The PDK used here is ASAP7 with modified .lib files: the timing, capacitance and power values were changed, while the .lef, .gds and wire RC files are unchanged. All results below are for the modified .lib, and differ from what the original PDK gives.

--- config.mk ---
export PLATFORM = asap7
export DESIGN_NAME = mips_mc_control
export DESIGN_NICKNAME = d
export VERILOG_FILES = /design/src/rtl/mips_mc_control_pkg.sv /design/src/rtl/mips_mc_control_next_state.sv /design/src/rtl/mips_mc_control.sv
export SDC_FILE = /design/constraint.sdc
export NUM_CORES = 1
export LEC_CHECK = 0
export BUFFER_PORTS_ARGS = -buffer_cell BUFx2_ASAP7_75t_R
export CAP_MARGIN = 20
export CORE_UTILIZATION = 40
export CORNER = WC
export DETAILED_ROUTE_END_ITERATION = 10
export PLACE_DENSITY = 0.61
export SLEW_MARGIN = 20
export SYNTH_ARGS = -nofsm -noshare
export SYNTH_HDL_FRONTEND = slang
export SYNTH_HIERARCHICAL = 1
export SYNTH_MINIMUM_KEEP_SIZE = 0
export SYNTH_SLANG_ARGS = --single-unit
export WC_NLDM_LIB_FILES = /design/modified/asap7sc7p5t_AO_RVT_SS_nldm_211120.lib /design/modified/asap7sc7p5t_INVBUF_RVT_SS_nldm_220122.lib /design/modified/asap7sc7p5t_OA_RVT_SS_nldm_211120.lib /design/modified/asap7sc7p5t_SIMPLE_RVT_SS_nldm_211120.lib /design/modified/asap7sc7p5t_SEQ_RVT_SS_nldm_220123.lib
--- constraint.sdc ---
# times in ps, capacitances in fF
create_clock -name clock -period 588 [get_ports clock]
set_clock_uncertainty 5 [all_clocks]
set_input_delay 58.8 -clock clock [delete_from_list [all_inputs] [get_ports clock]]
set_output_delay 58.8 -clock clock [all_outputs]
set_load 5 [all_outputs]
--- src/rtl/mips_mc_control_pkg.sv ---
// Shared encodings for the multi-cycle MIPS control unit: FSM states, opcodes,
// ULA/ALUSrcB/PCSource/BranchOp codes and the packed control-word layout.
package mips_mc_control_pkg;

  typedef enum logic [3:0] {
    S_FETCH  = 4'd0,
    S_DECODE = 4'd1,
    S_MEMADR = 4'd2,
    S_MEMRD  = 4'd3,
    S_MEMWB  = 4'd4,
    S_MEMWR  = 4'd5,
    S_EXEC   = 4'd6,
    S_RWB    = 4'd7,
    S_BRANCH = 4'd8,
    S_ADDIEX = 4'd9,
    S_ADDIWB = 4'd10,
    S_JUMP   = 4'd11
  } state_t;

  localparam logic [5:0] OP_RTYPE = 6'h00;
  localparam logic [5:0] OP_LW    = 6'h23;
  localparam logic [5:0] OP_SW    = 6'h2B;
  localparam logic [5:0] OP_BEQ   = 6'h04;
  localparam logic [5:0] OP_BNE   = 6'h05;
  localparam logic [5:0] OP_ADDI  = 6'h08;
  localparam logic [5:0] OP_J     = 6'h02;

  localparam logic [2:0] ULA_ADD   = 3'b000;
  localparam logic [2:0] ULA_SUB   = 3'b001;
  localparam logic [2:0] ULA_FUNCT = 3'b010;

  localparam logic [1:0] SRCB_REG      = 2'b00;
  localparam logic [1:0] SRCB_FOUR     = 2'b01;
  localparam logic [1:0] SRCB_SEXT     = 2'b10;
  localparam logic [1:0] SRCB_SEXT_SH2 = 2'b11;

  localparam logic [1:0] PCSRC_ULA    = 2'b00;
  localparam logic [1:0] PCSRC_ALUOUT = 2'b01;
  localparam logic [1:0] PCSRC_JUMP   = 2'b10;

  localparam logic [1:0] BR_NONE = 2'b00;
  localparam logic [1:0] BR_EQ   = 2'b01;
  localparam logic [1:0] BR_NE   = 2'b10;

  typedef struct packed {
    logic       pc_write;
    logic       pc_write_cond;
    logic       ior_d;
    logic       mem_read;
    logic       mem_write;
    logic       ir_write;
    logic       mem_to_reg;
    logic       reg_dst;
    logic       reg_write;
    logic       alu_src_a;
    logic [1:0] alu_src_b;
    logic [2:0] ula_operation;
    logic [1:0] pc_source;
    logic [1:0] branch_op;
    logic       instr_done;
    logic       illegal_op;
  } ctrl_t;

  function automatic logic is_legal_op(input logic [5:0] op);
    return (op == OP_RTYPE) || (op == OP_LW) || (op == OP_SW) || (op == OP_BEQ) ||
           (op == OP_BNE) || (op == OP_ADDI) || (op == OP_J);
  endfunction

endpackage

--- src/rtl/mips_mc_control_next_state.sv ---
// Combinational next-state map of the multi-cycle control FSM.
// Opcode is consulted only in DECODE and MEMADR, where the IR is stable.
module mc_next_state
  import mips_mc_control_pkg::*;
(
  input  logic [3:0] state,
  input  logic [5:0] opcode,
  input  logic       mem_ready,
  output logic [3:0] next_state
);

  always_comb begin
    next_state = S_FETCH;
    case (state)
      S_FETCH:  next_state = mem_ready ? S_DECODE : S_FETCH;
      S_DECODE: begin
        case (opcode)
          OP_RTYPE:     next_state = S_EXEC;
          OP_LW, OP_SW: next_state = S_MEMADR;
          OP_BEQ, OP_BNE: next_state = S_BRANCH;
          OP_ADDI:      next_state = S_ADDIEX;
          OP_J:         next_state = S_JUMP;
          default:      next_state = S_FETCH;
        endcase
      end
      S_MEMADR: next_state = (opcode == OP_LW) ? S_MEMRD : S_MEMWR;
      S_MEMRD:  next_state = mem_ready ? S_MEMWB : S_MEMRD;
      S_MEMWR:  next_state = mem_ready ? S_FETCH : S_MEMWR;
      S_EXEC:   next_state = S_RWB;
      S_ADDIEX: next_state = S_ADDIWB;
      // MEMWB, RWB, BRANCH, ADDIWB, JUMP and unused codes all return to FETCH
      default:  next_state = S_FETCH;
    endcase
  end

endmodule

--- src/rtl/mips_mc_control.sv ---
// Moore control FSM for the multi-cycle MIPS datapath: state register, output
// decode, and retired-instruction counter. All outputs read 0 while reset is high.
module mips_mc_control
  import mips_mc_control_pkg::*;
#(
  parameter int CNT_W = 32
) (
  input  logic             clock,
  input  logic             reset,
  input  logic [5:0]       opcode,
  input  logic             mem_ready,
  output logic             PCWrite,
  output logic             PCWriteCond,
  output logic             IorD,
  output logic             MemRead,
  output logic             MemWrite,
  output logic             IRWrite,
  output logic             MemtoReg,
  output logic             RegDst,
  output logic             RegWrite,
  output logic             ALUSrcA,
  output logic [1:0]       ALUSrcB,
  output logic [2:0]       ula_operation,
  output logic [1:0]       PCSource,
  output logic [1:0]       BranchOp,
  output logic [3:0]       state,
  output logic             instr_done,
  output logic             illegal_op,
  output logic [CNT_W-1:0] retired
);

  state_t           state_q;
  logic [3:0]       next_state;
  ctrl_t            ctrl;
  ctrl_t            ctrl_out;
  logic [CNT_W-1:0] retired_q;

  mc_next_state u_next_state (
    .state      (state_q),
    .opcode     (opcode),
    .mem_ready  (mem_ready),
    .next_state (next_state)
  );

  always_ff @(posedge clock) begin
    if (reset) begin
      state_q <= S_FETCH;
    end else begin
      state_q <= state_t'(next_state);
    end
  end

  always_comb begin
    ctrl = '0;
    case (state_q)
      S_FETCH: begin
        ctrl.mem_read  = 1'b1;
        ctrl.alu_src_b = SRCB_FOUR;
        ctrl.ir_write  = mem_ready;
        ctrl.pc_write  = mem_ready;
      end
      S_DECODE: begin
        ctrl.alu_src_b  = SRCB_SEXT_SH2;
        ctrl.illegal_op = !is_legal_op(opcode);
      end
      S_MEMADR, S_ADDIEX: begin
        ctrl.alu_src_a = 1'b1;
        ctrl.alu_src_b = SRCB_SEXT;
      end
      S_MEMRD: begin
        ctrl.ior_d    = 1'b1;
        ctrl.mem_read = 1'b1;
      end
      S_MEMWB: begin
        ctrl.mem_to_reg = 1'b1;
        ctrl.reg_write  = 1'b1;
        ctrl.instr_done = 1'b1;
      end
      S_MEMWR: begin
        ctrl.ior_d      = 1'b1;
        ctrl.mem_write  = 1'b1;
        ctrl.instr_done = mem_ready;
      end
      S_EXEC: begin
        ctrl.alu_src_a     = 1'b1;
        ctrl.ula_operation = ULA_FUNCT;
      end
      S_RWB: begin
        ctrl.reg_dst    = 1'b1;
        ctrl.reg_write  = 1'b1;
        ctrl.instr_done = 1'b1;
      end
      S_BRANCH: begin
        // BranchOp only selects the comparison sense; PCWriteCond stays state-only
        ctrl.alu_src_a     = 1'b1;
        ctrl.ula_operation = ULA_SUB;
        ctrl.pc_write_cond = 1'b1;
        ctrl.pc_source     = PCSRC_ALUOUT;
        ctrl.branch_op     = (opcode == OP_BEQ) ? BR_EQ :
                             (opcode == OP_BNE) ? BR_NE : BR_NONE;
        ctrl.instr_done    = 1'b1;
      end
      S_ADDIWB: begin
        ctrl.reg_write  = 1'b1;
        ctrl.instr_done = 1'b1;
      end
      S_JUMP: begin
        ctrl.pc_write   = 1'b1;
        ctrl.pc_source  = PCSRC_JUMP;
        ctrl.instr_done = 1'b1;
      end
      default: ctrl = '0;
    endcase
  end

  always_ff @(posedge clock) begin
    if (reset) begin
      retired_q <= '0;
    end else if (ctrl.instr_done) begin
      retired_q <= retired_q + CNT_W'(1);
    end
  end

  assign ctrl_out = reset ? '0 : ctrl;

  assign PCWrite       = ctrl_out.pc_write;
  assign PCWriteCond   = ctrl_out.pc_write_cond;
  assign IorD          = ctrl_out.ior_d;
  assign MemRead       = ctrl_out.mem_read;
  assign MemWrite      = ctrl_out.mem_write;
  assign IRWrite       = ctrl_out.ir_write;
  assign MemtoReg      = ctrl_out.mem_to_reg;
  assign RegDst        = ctrl_out.reg_dst;
  assign RegWrite      = ctrl_out.reg_write;
  assign ALUSrcA       = ctrl_out.alu_src_a;
  assign ALUSrcB       = ctrl_out.alu_src_b;
  assign ula_operation = ctrl_out.ula_operation;
  assign PCSource      = ctrl_out.pc_source;
  assign BranchOp      = ctrl_out.branch_op;
  assign instr_done    = ctrl_out.instr_done;
  assign illegal_op    = ctrl_out.illegal_op;
  assign state         = reset ? 4'd0 : state_q;
  assign retired       = reset ? '0 : retired_q;

endmodule

--- asap7_excerpts/config.mk ---
# Some lines of asap7/config.mk
# A value set with ?= is a default, which the design's own settings replace.
export DONT_USE_CELLS          = *x1p*_ASAP7* *xp*_ASAP7*
export DONT_USE_CELLS          += SDF* ICG*
export IO_PLACER_H             ?= M4
export IO_PLACER_V             ?= M5
export MIN_ROUTING_LAYER       ?= M2
export MIN_CLK_ROUTING_LAYER   ?= M4
export MAX_ROUTING_LAYER       ?= M7
--- asap7_excerpts/tech.lef ---
# Some lines of asap7/lef/asap7_tech_1x_201209.lef
LAYER M2
  TYPE ROUTING ;
  DIRECTION HORIZONTAL ;
  WIDTH 0.018 ;
  PITCH 0.045 0.036 ;
END M2
LAYER M3
  TYPE ROUTING ;
  DIRECTION VERTICAL ;
  PITCH 0.036 ;
  WIDTH 0.018 ;
END M3
LAYER M4
  TYPE ROUTING ;
  DIRECTION HORIZONTAL ;
  PITCH 0.048 ;
  WIDTH 0.024 ;
END M4
LAYER M5
  TYPE ROUTING ;
  DIRECTION VERTICAL ;
  PITCH 0.048 ;
  WIDTH 0.024 ;
END M5
LAYER M6
  TYPE ROUTING ;
  DIRECTION HORIZONTAL ;
  PITCH 0.064 ;
  WIDTH 0.032 ;
END M6
LAYER M7
  TYPE ROUTING ;
  DIRECTION VERTICAL ;
  PITCH 0.064 ;
  WIDTH 0.032 ;
  TYPE ROUTING ;
  DIRECTION VERTICAL ;
END M7
# Some lines of asap7/lef/asap7sc7p5t_28_R_1x_220121a.lef
SITE asap7sc7p5t
  CLASS CORE ;
  SIZE 0.054 BY 0.270 ;
END asap7sc7p5t
--- asap7_excerpts/setRC.tcl ---
# Some lines of asap7/setRC.tcl
# kohm/um and fF/um, for estimates until the routed wires are extracted.
set_layer_rc -layer M2 -resistance 4.62311E-02 -capacitance 1.84542E-01
set_layer_rc -layer M3 -resistance 3.63251E-02 -capacitance 1.53955E-01
set_layer_rc -layer M4 -resistance 2.03083E-02 -capacitance 1.89434E-01
set_layer_rc -layer M5 -resistance 1.93005E-02 -capacitance 1.71593E-01
set_layer_rc -layer M6 -resistance 1.18619E-02 -capacitance 1.76146E-01
set_layer_rc -layer M7 -resistance 1.25311E-02 -capacitance 1.47030E-01
set_wire_rc -signal -resistance 3.23151E-02 -capacitance 1.73323E-01
set_wire_rc -clock -resistance 5.13971E-02 -capacitance 1.44549E-01
--- asap7_excerpts/modified/cells.lib ---
/* modified .lib (not the original values) */
/* Excerpt of the modified library that the flow read. It holds, for a selection of cell families,
   the type with the most instances after synthesis of run 1. It also covers part of the worst setup
   path after synthesis of run 1. Delay tables are given for some arcs of that path, cut to the rows
   and columns near its slews and loads. Where several tables fit an arc's edges, the slowest sets
   its delay; tables that set no delay on this path are left out. The other tables are samples, cut
   to their first index points. Units and nominal conditions, the same in each file, are given once.
   Everything else is left out. */
/* /design/modified/asap7sc7p5t_AO_RVT_SS_nldm_211120.lib (modified) */
library (asap7sc7p5t_AO_RVT_SS_nldm_211120) {
  delay_model : table_lookup;
  capacitive_load_unit (1,ff);
  leakage_power_unit : "1pW";
  time_unit : "1ps";
  voltage_unit : "1V";
  nom_voltage : 0.63;
  lu_table_template (delay_template_7x7_x1) {
    variable_1 : input_net_transition;
    variable_2 : total_output_net_capacitance;
  }
  cell (AO21x1_ASAP7_75t_R) {
    area : 0.08748;
    leakage_power () {
      value : 1372.19;
    }
    pin (Y) {
      direction : output;
      function : "(A1 * A2) + (B)";
      timing () {
        related_pin : "A2";
        timing_sense : positive_unate;
        timing_type : combinational;
        cell_rise (delay_template_7x7_x1) {
          index_1 ("80, 160");
          index_2 ("0.72, 1.44");
          values ( \
            "37.6601, 42.4264", \
            "47.2996, 52.2157" \
          );
        }
      }
    }
    pin (A1) {
      direction : input;
      capacitance : 0.478491;
    }
    pin (A2) {
      direction : input;
      capacitance : 0.491274;
    }
    pin (B) {
      direction : input;
      capacitance : 0.492101;
    }
  }
  cell (AOI211x1_ASAP7_75t_R) {
    area : 0.17496;
    pin (Y) {
      direction : output;
      function : "(!A1 * !B * !C) + (!A2 * !B * !C)";
      timing () {
        related_pin : "B";
        timing_sense : negative_unate;
        timing_type : combinational;
        when : "(!A1 * A2 * !C)";
        cell_rise (delay_template_7x7_x1) {
          index_1 ("20, 40, 80");
          index_2 ("2.88, 5.76, 11.52");
          values ( \
            "38.7752, 63.0677, 111.669", \
            "42.8507, 67.2811, 115.714", \
            "50.634, 75.3856, 123.986" \
          );
        }
      }
    }
    pin (A1) {
      direction : input;
      capacitance : 0.70748;
    }
    pin (A2) {
      direction : input;
      capacitance : 0.783862;
    }
    pin (B) {
      direction : input;
      capacitance : 0.762708;
    }
    pin (C) {
      direction : input;
      capacitance : 0.8411;
    }
  }
}
/* /design/modified/asap7sc7p5t_INVBUF_RVT_SS_nldm_220122.lib (modified) */
library (asap7sc7p5t_INVBUF_RVT_SS_nldm_211120) {
  lu_table_template (delay_template_7x7_x1) {
    variable_1 : input_net_transition;
    variable_2 : total_output_net_capacitance;
  }
  cell (BUFx2_ASAP7_75t_R) {
    area : 0.0729;
    leakage_power () {
      value : 1452.14;
    }
    pin (Y) {
      direction : output;
      function : "A";
      timing () {
        related_pin : "A";
        timing_sense : positive_unate;
        timing_type : combinational;
        cell_rise (delay_template_7x7_x1) {
          index_1 ("5, 10");
          index_2 ("1.44, 2.88");
          values ( \
            "14.4002, 17.5258", \
            "15.5195, 18.6591" \
          );
        }
      }
    }
    pin (A) {
      direction : input;
      capacitance : 0.511565;
    }
  }
  cell (INVx1_ASAP7_75t_R) {
    area : 0.04374;
    leakage_power () {
      value : 777.874;
    }
    pin (Y) {
      direction : output;
      function : "!A";
      timing () {
        related_pin : "A";
        timing_sense : negative_unate;
        timing_type : combinational;
        cell_rise (delay_template_7x7_x1) {
          index_1 ("5, 10");
          index_2 ("0.72, 1.44");
          values ( \
            "8.94243, 13.161", \
            "10.535, 14.7826" \
          );
        }
      }
    }
    pin (A) {
      direction : input;
      capacitance : 0.416712;
    }
  }
}
/* /design/modified/asap7sc7p5t_OA_RVT_SS_nldm_211120.lib (modified) */
library (asap7sc7p5t_OA_RVT_SS_nldm_211120) {
  lu_table_template (delay_template_7x7_x1) {
    variable_1 : input_net_transition;
    variable_2 : total_output_net_capacitance;
  }
  cell (OA21x2_ASAP7_75t_R) {
    area : 0.10206;
    leakage_power () {
      value : 2670.38;
    }
    pin (Y) {
      direction : output;
      function : "(A1 * B) + (A2 * B)";
      timing () {
        related_pin : "A1";
        timing_sense : positive_unate;
        timing_type : combinational;
        cell_rise (delay_template_7x7_x1) {
          index_1 ("5, 10, 20");
          index_2 ("1.44, 2.88, 5.76");
          values ( \
            "16.9105, 20.1597, 25.8309", \
            "17.7679, 21.0216, 26.6946", \
            "19.7012, 22.9394, 28.6167" \
          );
        }
      }
    }
    pin (A1) {
      direction : input;
      capacitance : 0.523265;
    }
    pin (A2) {
      direction : input;
      capacitance : 0.553782;
    }
    pin (B) {
      direction : input;
      capacitance : 0.54224;
    }
  }
}
/* /design/modified/asap7sc7p5t_SIMPLE_RVT_SS_nldm_211120.lib (modified) */
library (asap7sc7p5t_SIMPLE_RVT_SS_nldm_211120) {
  lu_table_template (delay_template_7x7_x1) {
    variable_1 : input_net_transition;
    variable_2 : total_output_net_capacitance;
  }
  power_lut_template (power_template_7x7_x1) {
    variable_1 : input_transition_time;
    variable_2 : total_output_net_capacitance;
  }
  cell (AND2x2_ASAP7_75t_R) {
    area : 0.08748;
    leakage_power () {
      value : 1874.52;
    }
    pin (Y) {
      direction : output;
      function : "(A * B)";
      internal_power () {
        related_pin : "B";
        rise_power (power_template_7x7_x1) {
          index_1 ("5, 10, 20");
          index_2 ("1.44, 2.88, 5.76");
          values ( \
            "0.119409, 0.124612, 0.129233", \
            "0.117949, 0.122807, 0.127554", \
            "0.114895, 0.119395, 0.123877" \
          );
        }
      }
    }
    pin (A) {
      direction : input;
      capacitance : 0.402746;
    }
    pin (B) {
      direction : input;
      capacitance : 0.441349;
    }
  }
  cell (AND3x2_ASAP7_75t_R) {
    area : 0.10206;
    pin (Y) {
      direction : output;
      function : "(A * B * C)";
      timing () {
        related_pin : "C";
        timing_sense : positive_unate;
        timing_type : combinational;
        cell_rise (delay_template_7x7_x1) {
          index_1 ("10, 20");
          index_2 ("1.44, 2.88, 5.76");
          values ( \
            "33.3034, 38.4716, 47.1106", \
            "34.9194, 40.103, 48.7311" \
          );
        }
      }
    }
    pin (A) {
      direction : input;
      capacitance : 0.493261;
    }
    pin (B) {
      direction : input;
      capacitance : 0.458534;
    }
    pin (C) {
      direction : input;
      capacitance : 0.488;
    }
  }
  cell (NAND2x1_ASAP7_75t_R) {
    area : 0.08748;
    leakage_power () {
      value : 917.91;
    }
    pin (Y) {
      direction : output;
      function : "(!A) + (!B)";
      timing () {
        related_pin : "A";
        timing_sense : negative_unate;
        timing_type : combinational;
        cell_rise (delay_template_7x7_x1) {
          index_1 ("5, 10, 20");
          index_2 ("0.72, 1.44");
          values ( \
            "8.90676, 11.731", \
            "9.8851, 12.7336", \
            "11.9901, 14.8213" \
          );
        }
      }
    }
    pin (A) {
      direction : input;
      capacitance : 0.980393;
    }
    pin (B) {
      direction : input;
      capacitance : 0.979911;
    }
  }
  cell (NOR2x1_ASAP7_75t_R) {
    area : 0.08748;
    leakage_power () {
      value : 1027.92;
    }
    pin (Y) {
      direction : output;
      function : "(!A * !B)";
      timing () {
        related_pin : "A";
        timing_sense : negative_unate;
        timing_type : combinational;
        cell_rise (delay_template_7x7_x1) {
          index_1 ("5, 10, 20");
          index_2 ("0.72, 1.44, 2.88");
          values ( \
            "9.06405, 12.0866, 18.0658", \
            "10.1249, 13.1699, 19.1736", \
            "11.9614, 15.0292, 21.0694" \
          );
        }
      }
      internal_power () {
        related_pin : "B";
        rise_power (power_template_7x7_x1) {
          index_1 ("5, 10, 20");
          index_2 ("0.72, 1.44");
          values ( \
            "0.157575, 0.159869", \
            "0.153351, 0.156101", \
            "0.149942, 0.15218" \
          );
        }
      }
    }
    pin (A) {
      direction : input;
      capacitance : 0.799174;
    }
    pin (B) {
      direction : input;
      capacitance : 0.812306;
    }
  }
  cell (OR3x1_ASAP7_75t_R) {
    area : 0.08748;
    leakage_power () {
      value : 1333.93;
    }
    pin (Y) {
      direction : output;
      function : "(A) + (B) + (C)";
    }
    pin (A) {
      direction : input;
      capacitance : 0.510736;
    }
    pin (B) {
      direction : input;
      capacitance : 0.47514;
    }
    pin (C) {
      direction : input;
      capacitance : 0.475624;
    }
  }
  cell (OR3x2_ASAP7_75t_R) {
    area : 0.10206;
    pin (Y) {
      direction : output;
      function : "(A) + (B) + (C)";
      timing () {
        related_pin : "C";
        timing_sense : positive_unate;
        timing_type : combinational;
        cell_fall (delay_template_7x7_x1) {
          index_1 ("20, 40, 80");
          index_2 ("2.88, 5.76, 11.52");
          values ( \
            "49.1339, 56.9692, 69.8435", \
            "51.9463, 59.7615, 72.65", \
            "57.12, 64.9769, 77.8932" \
          );
        }
      }
    }
    pin (A) {
      direction : input;
      capacitance : 0.511258;
    }
    pin (B) {
      direction : input;
      capacitance : 0.473147;
    }
    pin (C) {
      direction : input;
      capacitance : 0.500615;
    }
  }
  cell (OR5x1_ASAP7_75t_R) {
    area : 0.11664;
    pin (Y) {
      direction : output;
      function : "(A) + (B) + (C) + (D) + (E)";
      timing () {
        related_pin : "E";
        timing_sense : positive_unate;
        timing_type : combinational;
        cell_fall (delay_template_7x7_x1) {
          index_1 ("10, 20, 40");
          index_2 ("1.44, 2.88");
          values ( \
            "60.7498, 69.3731", \
            "62.2119, 70.8176", \
            "64.5832, 73.2117" \
          );
        }
      }
    }
    pin (A) {
      direction : input;
      capacitance : 0.449244;
    }
    pin (B) {
      direction : input;
      capacitance : 0.404307;
    }
    pin (C) {
      direction : input;
      capacitance : 0.40287;
    }
    pin (D) {
      direction : input;
      capacitance : 0.404061;
    }
    pin (E) {
      direction : input;
      capacitance : 0.438653;
    }
  }
  cell (TIELOx1_ASAP7_75t_R) {
    area : 0.04374;
    leakage_power () {
      value : 1.89482;
    }
    pin (L) {
      direction : output;
      function : "0";
    }
  }
  cell (XNOR2x2_ASAP7_75t_R) {
    area : 0.16038;
    leakage_power () {
      value : 2591.17;
    }
    pin (Y) {
      direction : output;
      function : "(A * B) + (!A * !B)";
      timing () {
        related_pin : "A";
        timing_sense : positive_unate;
        timing_type : combinational;
        when : "B";
        cell_rise (delay_template_7x7_x1) {
          index_1 ("5, 10, 20");
          index_2 ("1.44, 2.88");
          values ( \
            "19.9801, 23.6674", \
            "20.8092, 24.4979", \
            "22.4435, 26.1254" \
          );
        }
      }
    }
    pin (A) {
      direction : input;
      capacitance : 0.748819;
    }
    pin (B) {
      direction : input;
      capacitance : 0.712797;
    }
  }
}
/* /design/modified/asap7sc7p5t_SEQ_RVT_SS_nldm_220123.lib (modified) */
library (asap7sc7p5t_SEQ_RVT_SS_nldm_220123) {
  lu_table_template (delay_template_7x7) {
    variable_1 : input_net_transition;
    variable_2 : total_output_net_capacitance;
  }
  power_lut_template (passive_power_template_7x1) {
    variable_1 : input_transition_time;
  }
  cell (DFFHQNx1_ASAP7_75t_R) {
    area : 0.2916;
    leakage_power () {
      value : 2738.97;
    }
    pin (QN) {
      direction : output;
      function : "IQN";
      timing () {
        related_pin : "CLK";
        timing_sense : non_unate;
        timing_type : rising_edge;
        cell_fall (delay_template_7x7) {
          index_1 ("5, 10, 20");
          index_2 ("1.44, 2.88");
          values ( \
            "47.1234, 55.1009", \
            "48.2267, 56.2122", \
            "50.4341, 58.4138" \
          );
        }
      }
    }
    pin (CLK) {
      direction : input;
      capacitance : 0.330512;
      internal_power () {
        when : "(!D * !QN)";
        fall_power (passive_power_template_7x1) {
          index_1 ("5, 10");
          values ( \
            "0.401659, 0.399787" \
          );
        }
      }
    }
    pin (D) {
      direction : input;
      capacitance : 0.388297;
    }
    ff (IQN,IQNN) {
      clocked_on : "CLK";
      next_state : "!D";
    }
  }
}
Results with the modified .lib:
[Cells and area after synthesis of run 1, for the excerpt's cell types]
Instances and area
  NOR2x1: number 53, total area 4.636 µm²
  DFFHQNx1: number 36, total area 10.498 µm²
  INVx1: number 30, total area 1.312 µm²
  BUFx2: number 23, total area 1.677 µm²
  AND2x2: number 21, total area 1.837 µm²
  OR3x1: number 20, total area 1.750 µm²
  AO21x1: number 14, total area 1.225 µm²
  OA21x2: number 13, total area 1.327 µm²
  OR5x1: number 8, total area 0.933 µm²
  AOI211x1: number 5, total area 0.875 µm²
  XNOR2x2: number 4, total area 0.642 µm²
  NAND2x1: number 4, total area 0.350 µm²
  AND3x2: number 1, total area 0.102 µm²
  OR3x2: number 1, total area 0.102 µm²
  TIELOx1: number 1, total area 0.044 µm²
  types not in the excerpt (21): number 110, total area 12.349 µm²
  all cells: number 344, total area 39.658 µm²

[Cell delays on the worst setup path before layout of run 1]
Ideal clock, no wire load.
Launch
  path kind: register to register
  launch clock arrival: 0.0 ps
Arcs
  DFFHQNx1: pins CLK to QN, edges rise to fall, input slew 0.0 ps, load 2.87 fF, arc delay 53.9 ps
  OR5x1: pins E to Y, edges fall to fall, input slew 33.5 ps, load 2.83 fF, arc delay 72.1 ps
  OR3x2: pins C to Y, edges fall to fall, input slew 37.2 ps, load 3.98 fF, arc delay 54.5 ps
  AOI211x1: pins B to Y, edges fall to rise, input slew 27.9 ps, load 4.14 fF, arc delay 51.0 ps
  AO21x1: pins A2 to Y, edges rise to rise, input slew 89.3 ps, load 0.49 fF, arc delay 37.2 ps
  AND3x2: pins C to Y, edges rise to rise, input slew 14.8 ps, load 0.39 fF, arc delay 30.3 ps
End of the path
  data arrival time: 299.2 ps
  required time: 566.0 ps
  slack: 266.8 ps

Results with the modified .lib:
==> flow_results.xml, run 1 <==
<?xml version="1.0" encoding="UTF-8"?>
<metrics>
  <group name="run_status">
    <metric name="outcome" unit="">completed</metric>
  </group>
  <group name="route">
    <metric name="detail_route.iter0.violations" unit="">96</metric>
    <metric name="antenna_left" unit="">0</metric>
    <metric name="drt-total-wl" unit="um">865</metric>
    <metric name="via_count" unit="">3197</metric>
    <metric name="wirelength_per_cell" unit="um">1.86</metric>
    <metric name="remaining_design_rule_violation_count" unit="">0</metric>
    <metric name="avgViaCountPerCell" unit="">6.89</metric>
    <metric name="first_pass_detailed_route_iteration_total" unit="">3</metric>
  </group>
  <group name="worst_setup_path">
    <metric name="critical_path_arrival" unit="ps">394</metric>
    <metric name="start_kind" unit="">register</metric>
    <metric name="worst-r2r-setup-slack" unit="ps">194</metric>
    <metric name="worstRegToRegCells" unit="">6</metric>
    <metric name="path_max_fanout" unit="">21</metric>
    <metric name="critical_path.reg2reg.endpoint" unit="">retired_q[4]</metric>
    <metric name="crit_path_start" unit="">state_q[1]</metric>
    <metric name="endpoint_kind" unit="">output port</metric>
    <metric name="worst_r2r_startpoint" unit="">state_q[1]</metric>
    <metric name="timing_worst_setup_path_type" unit="">reg2out</metric>
    <metric name="worst_ep_required_time" unit="ps">524</metric>
  </group>
  <group name="place">
    <metric name="numPortBuffers" unit="">64</metric>
    <metric name="dp.cells" unit="">457</metric>
    <metric name="finalWeightedCongestion" unit="">0.558</metric>
    <metric name="dpl.hpwl" unit="um">619</metric>
  </group>
  <group name="worst_hold_path">
    <metric name="hold_path.class" unit="">reg2reg</metric>
    <metric name="min_delay_path_depth" unit="">1</metric>
    <metric name="timing.hold.worst_endpoint" unit="">retired_q[10]</metric>
    <metric name="worstHoldStart" unit="">retired_q[10]</metric>
  </group>
  <group name="clocking">
    <metric name="cts_max_level" unit="">2</metric>
    <metric name="clock_slew_at_the_register_clock_pins_of_the_worst_setup_and_hold_paths" unit="ps">27</metric>
    <metric name="clk_path_buf_depth" unit="">2</metric>
    <metric name="insertion_delay" unit="ps">43</metric>
    <metric name="tritoncts" unit="">built</metric>
    <metric name="post_cts_resize_count" unit="">0</metric>
    <metric name="postCtsSetupRepairBufs" unit="">0</metric>
    <metric name="tritoncts_num_sinks" unit="">36</metric>
    <metric name="tritoncts.num_buffers" unit="">5</metric>
    <metric name="post_cts_hold_buffer_count" unit="">0</metric>
    <metric name="clockRootBuffer" unit="">BUFx2</metric>
  </group>
  <group name="timing">
    <metric name="timing.setup.tns" unit="ps">0</metric>
    <metric name="slew_headroom" unit="%">36.2</metric>
    <metric name="final_min_period_over_clock_period" unit="%">77.8</metric>
    <metric name="final-hold-violation-count" unit="">0</metric>
    <metric name="finalWorstPathRequiredPeriod" unit="ps">458</metric>
    <metric name="rsz0062_at_grt" unit="">false</metric>
    <metric name="setup_viol" unit="">0</metric>
    <metric name="fmaxAchievable" unit="MHz">2190</metric>
    <metric name="final-max-slew-violation-count" unit="">0</metric>
    <metric name="worst_pin_slew" unit="ps">204</metric>
  </group>
  <group name="die">
    <metric name="rows" unit="">36</metric>
    <metric name="i_o_pin_total" unit="">66</metric>
    <metric name="die-area" unit="um^2">143</metric>
    <metric name="die-width" unit="um">12.0</metric>
    <metric name="dieHeight" unit="um">12.0</metric>
    <metric name="initial_core_util" unit="%">41.3</metric>
    <metric name="fp.coreArea" unit="um^2">96.1</metric>
  </group>
  <group name="power_and_ir_drop">
    <metric name="p_per_area" unit="nW/um^2">1950</metric>
    <metric name="leakagePower" unit="nW">532</metric>
    <metric name="report.power.total" unit="mW">0.0880</metric>
    <metric name="peakVddDrop" unit="V">0.000637</metric>
  </group>
  <group name="finish">
    <metric name="layout.nets" unit="">401</metric>
    <metric name="final.fill_count" unit="">534</metric>
    <metric name="layoutNonFillerInstCount" unit="">464</metric>
    <metric name="layout-drive-gt1-share" unit="%">36.2</metric>
    <metric name="syn2layout_area_growth" unit="%">13.9</metric>
    <metric name="final_util" unit="%">47.0</metric>
    <metric name="num_antenna_cells" unit="">0</metric>
  </group>
  <group name="synthesis">
    <metric name="yosysMostFrequentCell" unit="">NOR2x1</metric>
    <metric name="synth_top_cells_by_area" unit="">DFFHQNx1 (26%), NOR2x1 (12%), OR4x1 (4.9%)</metric>
    <metric name="synth_seq_cells" unit="">36</metric>
    <metric name="synth_warnings" unit="">33</metric>
    <metric name="post_synth_num_cell_types" unit="">36</metric>
    <metric name="synthDominantAreaCellType" unit="">DFFHQNx1</metric>
    <metric name="synthesized_instance_count" unit="">344</metric>
    <metric name="async_flop_share" unit="%">0</metric>
    <metric name="syn_area_per_cell" unit="um^2">0.115</metric>
    <metric name="summed_instance_area_of_the_synthesized_netlist" unit="um^2">39.7</metric>
    <metric name="synthTopCellsByCount" unit="">NOR2x1 (53), DFFHQNx1 (36), INVx1 (30), BUFx2 (23)</metric>
    <metric name="synth_nets" unit="">353</metric>
    <metric name="seq_area_frac_synth" unit="%">26.5</metric>
    <metric name="ys_dominant_reg_cell" unit="">DFFHQNx1</metric>
    <metric name="synth.top_cell.area_share" unit="%">26.5</metric>
  </group>
  <group name="grt">
    <metric name="grt.overflow.total" unit="">0</metric>
    <metric name="grt_max_degree" unit="">44</metric>
    <metric name="track_usage" unit="%">7.41</metric>
    <metric name="gr_layer_usage_m4" unit="%">2.90</metric>
    <metric name="global_route.usage.m3" unit="%">14.0</metric>
    <metric name="grt_first_pass_wirelength" unit="um">1390</metric>
    <metric name="grt.busiest_layer" unit="">M2</metric>
    <metric name="grt_pass1_vias" unit="">3034</metric>
    <metric name="global_route.usage.m2" unit="%">17.4</metric>
  </group>
  <group name="flow_run">
    <metric name="maxCapViolations" unit="">0</metric>
  </group>
</metrics>
[registers in the layout, summed over array words and instances, names as in the netlist]
name / cells
state_q: 4
retired_q: 32
[per-stage QoR]
step / hold slack [ps] / cell area, um^2 / setup WS, ps
finish: 49.5 / 45.2 / 130
global route: 53.3 / 45.2 / 115
CTS: 50.6 / 45.2 / 131
detailed placement: 50.6 / 44.6 / 178
global placement: 49.8 / 44.6 / 185
floorplan: 46.1 / 39.7 / 267
[cells by family after synthesis]
kind of cell	after synthesis	share of synthesized area (%)
AOI/OAI and AO/OA	61	18.8
xor gates and xnor gates	5	2.02
buffers and inverters	58	8.64
DFF	36	26.5
other	1	0.110
and+or+nand+nor	183	44.0
[area by class of cell]
cell class / count / area (um^2) / share of cell area, %
clock buffers: 7 / 0.539 / 1.19
inverters: 32 / 1.43 / 3.16
multi-input cells: 249 / 25.7 / 56.9
flip-flops and latches: 36 / 10.5 / 23.2
well taps: 72 / 2.10 / 4.65
tie cells: 1 / 0.0437 / 0.0968
repair buffers: 67 / 4.88 / 10.8
[report_power, final]
part	leakage (nW)	internal, mW	switching (mW)
logic	447	0.00332	0.00693
registers	78.6	0.0510	0.000414
clock network	5.81	0.0102	0.0156
total	532	0.0646	0.0230
[placed cells by master (no fill, tap or decap)]
cell type | synthesis | layout
OR2x2 | 9 | 9
AOI21x1 | 5 | 5
AO32x1 | 2 | 2
OA21x2 | 13 | 13
INVx2 | 2 | 2
AND3x1 | 21 | 21
DFFHQNx1 | 36 | 36
AO221x1 | 2 | 2
OR2x4 | 1 | 1
AND2x2 | 21 | 21
AOI211x1 | 5 | 5
BUFx2 | 23 | 72
OR5x2 | 1 | 1
OR4x1 | 19 | 19
AND3x2 | 1 | 1
OR3x1 | 20 | 20
OR3x2 | 1 | 1
NAND3x1 | 1 | 1
NAND2x1 | 4 | 4
OR5x1 | 8 | 8
AND4x1 | 10 | 10
OA211x2 | 4 | 4
NOR3x1 | 5 | 5
AO211x2 | 2 | 2
OA31x2 | 4 | 4
TIELOx1 | 1 | 1
XOR2x2 | 1 | 1
OAI21x1 | 6 | 6
BUFx3 | 2 | 2
AO21x1 | 14 | 14
NOR2x1 | 53 | 53
INVx1 | 30 | 30
AO21x2 | 4 | 4
XNOR2x2 | 4 | 4
AND5x1 | 8 | 8
[layer usage]
layer / part of all wire (%) / wire length (um)
M7: 0 / 0
M6: 0 / 0
M5: 3.4 / 29
M4: 9.4 / 81
M3: 45 / 387
M2: 42 / 367
[critical path, stage by stage, from the launching register on]
cell and delay (ps):
DFFHQNx1 75, INVx1 55, AO211x2 50, AOI21x1 96
AND2x2 48, BUFx2 24
[worst max path at each step]
stage / to / depth (start not counted)
2_1_floorplan: retired_q[9] / 5
4_1_cts: instr_done / 5
5_1_grt: instr_done / 5
6_report: instr_done / 5
3_5_place_dp: instr_done / 5
3_3_place_gp: instr_done / 5
Note: power is estimated with default switching activity, not from simulation.
==> inputs of run 2 (changes only) <==
--- a/config.mk
+++ b/config.mk
@@ -10,7 +10,7 @@
 export CORE_UTILIZATION = 40
 export CORNER = WC
 export DETAILED_ROUTE_END_ITERATION = 10
-export PLACE_DENSITY = 0.61
+export PLACE_DENSITY = 0.63
 export SLEW_MARGIN = 20
 export SYNTH_ARGS = -nofsm -noshare
 export SYNTH_HDL_FRONTEND = slang
==> constraint.sdc (replaced) <==
# times in ps, capacitances in fF
create_clock -name clock -period 385 [get_ports clock]
set_clock_uncertainty 5 [all_clocks]
set_input_delay 38.5 -clock clock [delete_from_list [all_inputs] [get_ports clock]]
set_output_delay 38.5 -clock clock [all_outputs]
set_load 5 [all_outputs]
Results with the modified .lib:
==> run 2 against run 1 <==
First-iteration DRC count shrank 11%. Worst hold slack lost 16 ps. Clock-buffer cell count shrank 1. Critical path depth grew 1. Power grew 50%. Flip-flop and latch count is the same. Final cell count grew 1.5%. Clock power grew 44%. Cell area grew 1.3%. Global-route usage is essentially flat. Core utilization grew 0.59 points. Sequential share of layout area shrank 0.29 points. Largest cell class unchanged. Highest routed layer unchanged.
==> flow_results.xml, run 2 (same netlist as run 1, synthesis figures left out) <==
<?xml version="1.0" encoding="UTF-8"?>
<metrics>
  <group name="clocking">
    <metric name="postCtsSetupRepairBufs" unit="">0</metric>
    <metric name="insertion_delay" unit="ps">41</metric>
    <metric name="tritoncts" unit="">built</metric>
    <metric name="clockRootBuffer" unit="">BUFx2</metric>
    <metric name="clock_slew_at_the_register_clock_pins_of_the_worst_setup_and_hold_paths" unit="ps">26</metric>
    <metric name="post_cts_hold_buffer_count" unit="">0</metric>
    <metric name="tritoncts_num_sinks" unit="">36</metric>
    <metric name="cts_max_level" unit="">2</metric>
    <metric name="tritoncts.num_buffers" unit="">5</metric>
    <metric name="post_cts_resize_count" unit="">0</metric>
    <metric name="clk_path_buf_depth" unit="">2</metric>
  </group>
  <group name="worst_setup_path">
    <metric name="worst_ep_required_time" unit="ps">342</metric>
    <metric name="crit_path_start" unit="">state_q[2]</metric>
    <metric name="timing_worst_setup_path_type" unit="">reg2out</metric>
    <metric name="critical_path.reg2reg.endpoint" unit="">retired_q[9]</metric>
    <metric name="worst-r2r-setup-slack" unit="ps">46</metric>
    <metric name="worst_r2r_startpoint" unit="">retired_q[4]</metric>
    <metric name="path_max_fanout" unit="">11</metric>
    <metric name="critical_path_arrival" unit="ps">312</metric>
    <metric name="worstRegToRegCells" unit="">5</metric>
    <metric name="endpoint_kind" unit="">output port</metric>
    <metric name="start_kind" unit="">register</metric>
  </group>
  <group name="timing">
    <metric name="final-max-slew-violation-count" unit="">0</metric>
    <metric name="setup_viol" unit="">0</metric>
    <metric name="worst_pin_slew" unit="ps">106</metric>
    <metric name="timing.setup.tns" unit="ps">0</metric>
    <metric name="whs" unit="ps">33.6</metric>
    <metric name="fmaxAchievable" unit="MHz">2810</metric>
    <metric name="slew_headroom" unit="%">66.9</metric>
    <metric name="final-hold-violation-count" unit="">0</metric>
    <metric name="final_min_period_over_clock_period" unit="%">92.4</metric>
    <metric name="rsz0062_at_grt" unit="">false</metric>
    <metric name="finalWorstPathRequiredPeriod" unit="ps">356</metric>
  </group>
  <group name="place">
    <metric name="dpl.hpwl" unit="um">636</metric>
    <metric name="numPortBuffers" unit="">64</metric>
    <metric name="finalWeightedCongestion" unit="">0.550</metric>
  </group>
  <group name="route">
    <metric name="drt-total-wl" unit="um">860</metric>
    <metric name="wirelength_per_cell" unit="um">1.83</metric>
    <metric name="route.layer.m2.wl" unit="um">357</metric>
    <metric name="detail_route.iter0.violations" unit="">85</metric>
    <metric name="m3RoutedLength" unit="um">385</metric>
    <metric name="via_count" unit="">3207</metric>
    <metric name="avgViaCountPerCell" unit="">6.81</metric>
    <metric name="wl_m4" unit="um">83</metric>
    <metric name="antenna_left" unit="">0</metric>
    <metric name="first_pass_detailed_route_iteration_total" unit="">3</metric>
    <metric name="remaining_design_rule_violation_count" unit="">0</metric>
  </group>
  <group name="finish">
    <metric name="ff_latch_area" unit="um^2">10.5</metric>
    <metric name="syn2layout_area_growth" unit="%">15.4</metric>
    <metric name="layout.nets" unit="">408</metric>
    <metric name="layout-drive-gt1-share" unit="%">37.1</metric>
    <metric name="largest_register_ff_count" unit="">32</metric>
    <metric name="layout.cells.most_common" unit="">BUFx2</metric>
    <metric name="multiInputGateArea" unit="um^2">25.7</metric>
    <metric name="reg.largest.list" unit="">retired_q x32, state_q x4</metric>
    <metric name="most-common-layout-cells" unit="">BUFx2 (78), NOR2x1 (53), DFFHQNx1 (36)</metric>
    <metric name="final.fill_count" unit="">536</metric>
    <metric name="num_antenna_cells" unit="">0</metric>
    <metric name="top_register" unit="">retired_q</metric>
  </group>
  <group name="worst_hold_path">
    <metric name="min_delay_path_depth" unit="">2</metric>
    <metric name="worstHoldStart" unit="">reset</metric>
    <metric name="timing.hold.worst_endpoint" unit="">retired_q[1]</metric>
    <metric name="hold_path.class" unit="">in2reg</metric>
  </group>
  <group name="die">
    <metric name="fp.coreArea" unit="um^2">96.1</metric>
    <metric name="die-area" unit="um^2">143</metric>
    <metric name="die-width" unit="um">12.0</metric>
    <metric name="i_o_pin_total" unit="">66</metric>
    <metric name="dieHeight" unit="um">12.0</metric>
    <metric name="initial_core_util" unit="%">41.3</metric>
    <metric name="rows" unit="">36</metric>
  </group>
  <group name="grt">
    <metric name="grt.overflow.total" unit="">0</metric>
    <metric name="grt_max_degree" unit="">34</metric>
    <metric name="grt_first_pass_wirelength" unit="um">1390</metric>
    <metric name="track_usage" unit="%">7.38</metric>
    <metric name="grt_pass1_vias" unit="">3095</metric>
  </group>
  <group name="power_and_ir_drop">
    <metric name="report.power.total" unit="mW">0.132</metric>
    <metric name="leakagePower" unit="nW">543</metric>
    <metric name="peakVddDrop" unit="V">0.00107</metric>
    <metric name="p_per_area" unit="nW/um^2">2880</metric>
  </group>
  <group name="flow_run">
    <metric name="maxCapViolations" unit="">0</metric>
  </group>
  <group name="run_status">
    <metric name="outcome" unit="">completed</metric>
  </group>
</metrics>
==> run 2: worst max path at each step <==
| stage | end | slack [ps] | cells past startpoint |
|---|---|---|---|
| 4_1_cts | RegWrite | 27 | 6 |
| 6_report | RegWrite | 29 | 6 |
| 3_5_place_dp | retired_q[9] | 47 | 5 |
| 3_3_place_gp | retired_q[9] | 51 | 5 |
| 5_1_grt | RegWrite | 12 | 6 |
| 2_1_floorplan | retired_q[9] | 64 | 5 |
==> run 2: area by class of cell <==
cell class / count / share of cell area (%)
clock buffers: 6 / 1.05
inverters: 32 / 3.12
multi-input cells: 249 / 56.2
flip-flops and latches: 36 / 22.9
clock inverters: 1 / 0.0956
repair buffers: 74 / 12.0
well taps: 72 / 4.59
tie cells: 1 / 0.0956
==> run 2: critical path: stages, from the launching register on <==
cell,delay [ps]
DFFHQNx1,80
INVx1,49
AND3x1,28
AO21x1,27
AO32x1,38
AND2x2,23
BUFx2,24
==> run 2: layer usage <==
metal | up-vias | track usage, % | part of all wire, %
M1 | 1322 | - | -
M2 | 1705 | 17.1 | 42
M3 | 152 | 13.9 | 45
M4 | 28 | 3.02 | 9.7
M5 | 0 | 2.14 | 3.8
M6 | 0 | 0 | 0
M7 | - | 0 | 0
==> run 2: report_power, final <==
| part | leakage, nW | internal [mW] | switching [mW] |
|---|---|---|---|
| sequential | 78.6 | 0.0780 | 0.000563 |
| clock | 5.47 | 0.0139 | 0.0232 |
| combinational | 459 | 0.00515 | 0.0106 |
| total | 543 | 0.0970 | 0.0343 |
==> run 2: through the flow <==
stage / worst slack (ps) / instance area [um^2] / utilization (%) / cells
3_5_place_dp: 46.6 / 45.2 / 47.1 / 464
6_report: 29.3 / 45.8 / 47.6 / 471
2_1_floorplan: 63.8 / 39.7 / - / 344
4_1_cts: 26.9 / 45.8 / 47.6 / 471
5_1_grt: 12.1 / 45.8 / 47.6 / 471
3_3_place_gp: 50.5 / 45.2 / 47.1 / 464
==> inputs of run 3 (changes only) <==
--- a/config.mk
+++ b/config.mk
@@ -10,6 +10,7 @@
 export CORE_UTILIZATION = 40
 export CORNER = WC
 export DETAILED_ROUTE_END_ITERATION = 10
+export GPL_TIMING_DRIVEN = 0
 export PLACE_DENSITY = 0.63
 export SLEW_MARGIN = 20
 export SYNTH_ARGS = -nofsm -noshare
Results with the modified .lib:
==> run 3 against run 2 <==
Sequential share of layout area decreased by 0.60 points. Via count grew 4.1%. Clock-buffer cell count did not move. Cell area grew 2.7%. Critical endpoint is now instr_done. Largest cell class unchanged.
==> flow_results.xml, run 3 (same netlist as run 1, synthesis figures left out) <==
<?xml version="1.0" encoding="UTF-8"?>
<metrics>
  <group name="die">
    <metric name="initial_core_util" unit="%">41.3</metric>
    <metric name="i_o_pin_total" unit="">66</metric>
    <metric name="dieHeight" unit="um">12.0</metric>
    <metric name="die-width" unit="um">12.0</metric>
    <metric name="fp.coreArea" unit="um^2">96.1</metric>
    <metric name="die-area" unit="um^2">143</metric>
    <metric name="rows" unit="">36</metric>
  </group>
  <group name="grt">
    <metric name="grt_pass1_vias" unit="">3221</metric>
    <metric name="global_route.usage.m2" unit="%">19.0</metric>
    <metric name="grt_max_degree" unit="">12</metric>
    <metric name="gr_layer_usage_m4" unit="%">3.13</metric>
    <metric name="grt.overflow.total" unit="">0</metric>
    <metric name="track_usage" unit="%">8.15</metric>
    <metric name="global_route.usage.m3" unit="%">15.6</metric>
    <metric name="grt.busiest_layer" unit="">M2</metric>
    <metric name="grt_first_pass_wirelength" unit="um">1500</metric>
  </group>
  <group name="route">
    <metric name="wirelength_per_cell" unit="um">1.92</metric>
    <metric name="remaining_design_rule_violation_count" unit="">0</metric>
    <metric name="antenna_left" unit="">0</metric>
    <metric name="via_count" unit="">3340</metric>
    <metric name="first_pass_detailed_route_iteration_total" unit="">4</metric>
    <metric name="detail_route.iter0.violations" unit="">84</metric>
    <metric name="drt-total-wl" unit="um">934</metric>
    <metric name="avgViaCountPerCell" unit="">6.86</metric>
  </group>
  <group name="place">
    <metric name="numPortBuffers" unit="">63</metric>
    <metric name="dp.cells" unit="">479</metric>
    <metric name="dpl_cell_area" unit="um^2">46.3</metric>
    <metric name="finalWeightedCongestion" unit="">0.578</metric>
    <metric name="dpl.hpwl" unit="um">713</metric>
  </group>
  <group name="worst_setup_path">
    <metric name="worstPathCellList" unit="">BUFx3, INVx2, OA211x2, BUFx2, AOI21x1, BUFx2, BUFx2, AND2x2, BUFx2</metric>
    <metric name="slowest_delay" unit="ps">47</metric>
    <metric name="critical_path_arrival" unit="ps">325</metric>
    <metric name="worst_ep_required_time" unit="ps">342</metric>
    <metric name="worst_r2r_startpoint" unit="">retired_q[4]</metric>
    <metric name="path_max_fanout" unit="">10</metric>
    <metric name="family_with_the_most_delay_on_the_worst_path" unit="">buffers and inverters</metric>
    <metric name="start_kind" unit="">register</metric>
    <metric name="timing_worst_setup_path_type" unit="">reg2out</metric>
    <metric name="crit_path_start" unit="">state_q[0]</metric>
    <metric name="buffer_and_inverter_count_on_the_worst_path" unit="">6</metric>
    <metric name="critPathSlowestCell" unit="">DFFHQNx1</metric>
    <metric name="endpoint_kind" unit="">output port</metric>
    <metric name="critical_path.most_common_cell" unit="">BUFx2</metric>
  </group>
  <group name="timing">
    <metric name="final_min_period_over_clock_period" unit="%">95.6</metric>
    <metric name="finalWorstPathRequiredPeriod" unit="ps">368</metric>
    <metric name="timing.setup.tns" unit="ps">0</metric>
    <metric name="whs" unit="ps">40.5</metric>
    <metric name="setup_viol" unit="">0</metric>
    <metric name="slew_headroom" unit="%">63.1</metric>
    <metric name="fmaxAchievable" unit="MHz">2720</metric>
    <metric name="rsz0062_at_grt" unit="">false</metric>
    <metric name="final-max-slew-violation-count" unit="">0</metric>
    <metric name="worst_pin_slew" unit="ps">118</metric>
    <metric name="final-hold-violation-count" unit="">0</metric>
  </group>
  <group name="clocking">
    <metric name="post_cts_hold_buffer_count" unit="">0</metric>
    <metric name="tritoncts.num_buffers" unit="">5</metric>
    <metric name="clk_path_buf_depth" unit="">2</metric>
    <metric name="insertion_delay" unit="ps">43</metric>
    <metric name="tritoncts_num_sinks" unit="">36</metric>
    <metric name="cts_max_level" unit="">2</metric>
    <metric name="clockRootBuffer" unit="">BUFx2</metric>
    <metric name="tritoncts" unit="">built</metric>
    <metric name="clock_slew_at_the_register_clock_pins_of_the_worst_setup_and_hold_paths" unit="ps">24</metric>
  </group>
  <group name="power_and_ir_drop">
    <metric name="leakagePower" unit="nW">565</metric>
    <metric name="peakVddDrop" unit="V">0.00114</metric>
    <metric name="p_per_area" unit="nW/um^2">2880</metric>
  </group>
  <group name="finish">
    <metric name="syn2layout_area_growth" unit="%">18.5</metric>
    <metric name="largest_register_ff_count" unit="">32</metric>
    <metric name="ff_latch_area" unit="um^2">10.5</metric>
    <metric name="final_util" unit="%">48.9</metric>
    <metric name="num_antenna_cells" unit="">0</metric>
    <metric name="reg.largest.list" unit="">retired_q x32, state_q x4</metric>
    <metric name="top_register" unit="">retired_q</metric>
    <metric name="layout.cells.most_common" unit="">BUFx2</metric>
    <metric name="layoutNonFillerInstCount" unit="">487</metric>
    <metric name="final.fill_count" unit="">573</metric>
    <metric name="layout-drive-gt1-share" unit="%">39.8</metric>
    <metric name="finish.instance_area" unit="um^2">47.0</metric>
    <metric name="most-common-layout-cells" unit="">BUFx2 (92), NOR2x1 (53), DFFHQNx1 (36)</metric>
    <metric name="layout.nets" unit="">424</metric>
    <metric name="multiInputGateArea" unit="um^2">25.7</metric>
  </group>
  <group name="run_status">
    <metric name="outcome" unit="">completed</metric>
  </group>
  <group name="worst_hold_path">
    <metric name="worstHoldStart" unit="">reset</metric>
    <metric name="hold_path.class" unit="">in2reg</metric>
  </group>
  <group name="flow_run">
    <metric name="maxCapViolations" unit="">0</metric>
  </group>
</metrics>
==> run 3: cell count changes in the layout (fill, tap and decap cells not counted), sizes merged <==
cell,change
BUF,+16
==> run 3: what timing repair did <==
action | CTS | global route
resized for setup | 0 | 2
setup buffers | 0 | 1
setup endpoints to repair | 0 | 1
==> run 3: tightest hold or removal path, delay by kind of cell <==
kind	cells	cell delay [ps]
AOI/OAI and AO/OA	1	10
buffers and inverters	1	22
and+or+nand+nor	1	28
==> run 3: area by class of cell <==
type | count | area share (%)
Multi-Input combinational cell | 249 | 54.7
Sequential cell | 36 | 22.3
Timing Repair Buffer | 64 | 9.93
Tap cell | 72 | 4.47
Buffer | 26 | 4.25
Inverter | 32 | 3.10
Clock buffer | 6 | 1.02
Clock inverter | 1 | 0.0931
Tie cell | 1 | 0.0931
==> run 3: where the power goes <==
group / switching (mW) / total, mW / internal [mW]
Combinational: 0.0118 / 0.0186 / 0.00632
Sequential: 0.000150 / 0.0781 / 0.0779
Clock: 0.0247 / 0.0386 / 0.0140
==> run 3: per-stage QoR <==
stage	setup WS [ps]	power, mW
floorplan	63.8	0.0942
global placement	35.7	0.0993
detailed placement	35.2	0.0994
CTS	3.33	0.136
global route	1.05	0.139
finish	16.9	0.135
==> run 3: final timing paths <==
| check | endpoint | slack (ps) | cells past startpoint |
|---|---|---|---|
| setup / recovery | instr_done | 17 | 9 |
| setup reg to reg | retired_q[9] | 35 | 5 |
| hold reg to reg | retired_q[10] | 49 | 1 |
| hold / removal | retired_q[6] | 40 | 3 |
==> run 3: per-layer routing <==
layer  part of all wire (%)  routed length [um]
M2                       40                 378
M3                       45                 424
M4                       10                  98
M5                      3.3                  31
M6                        0                   0
M7                        0                   0
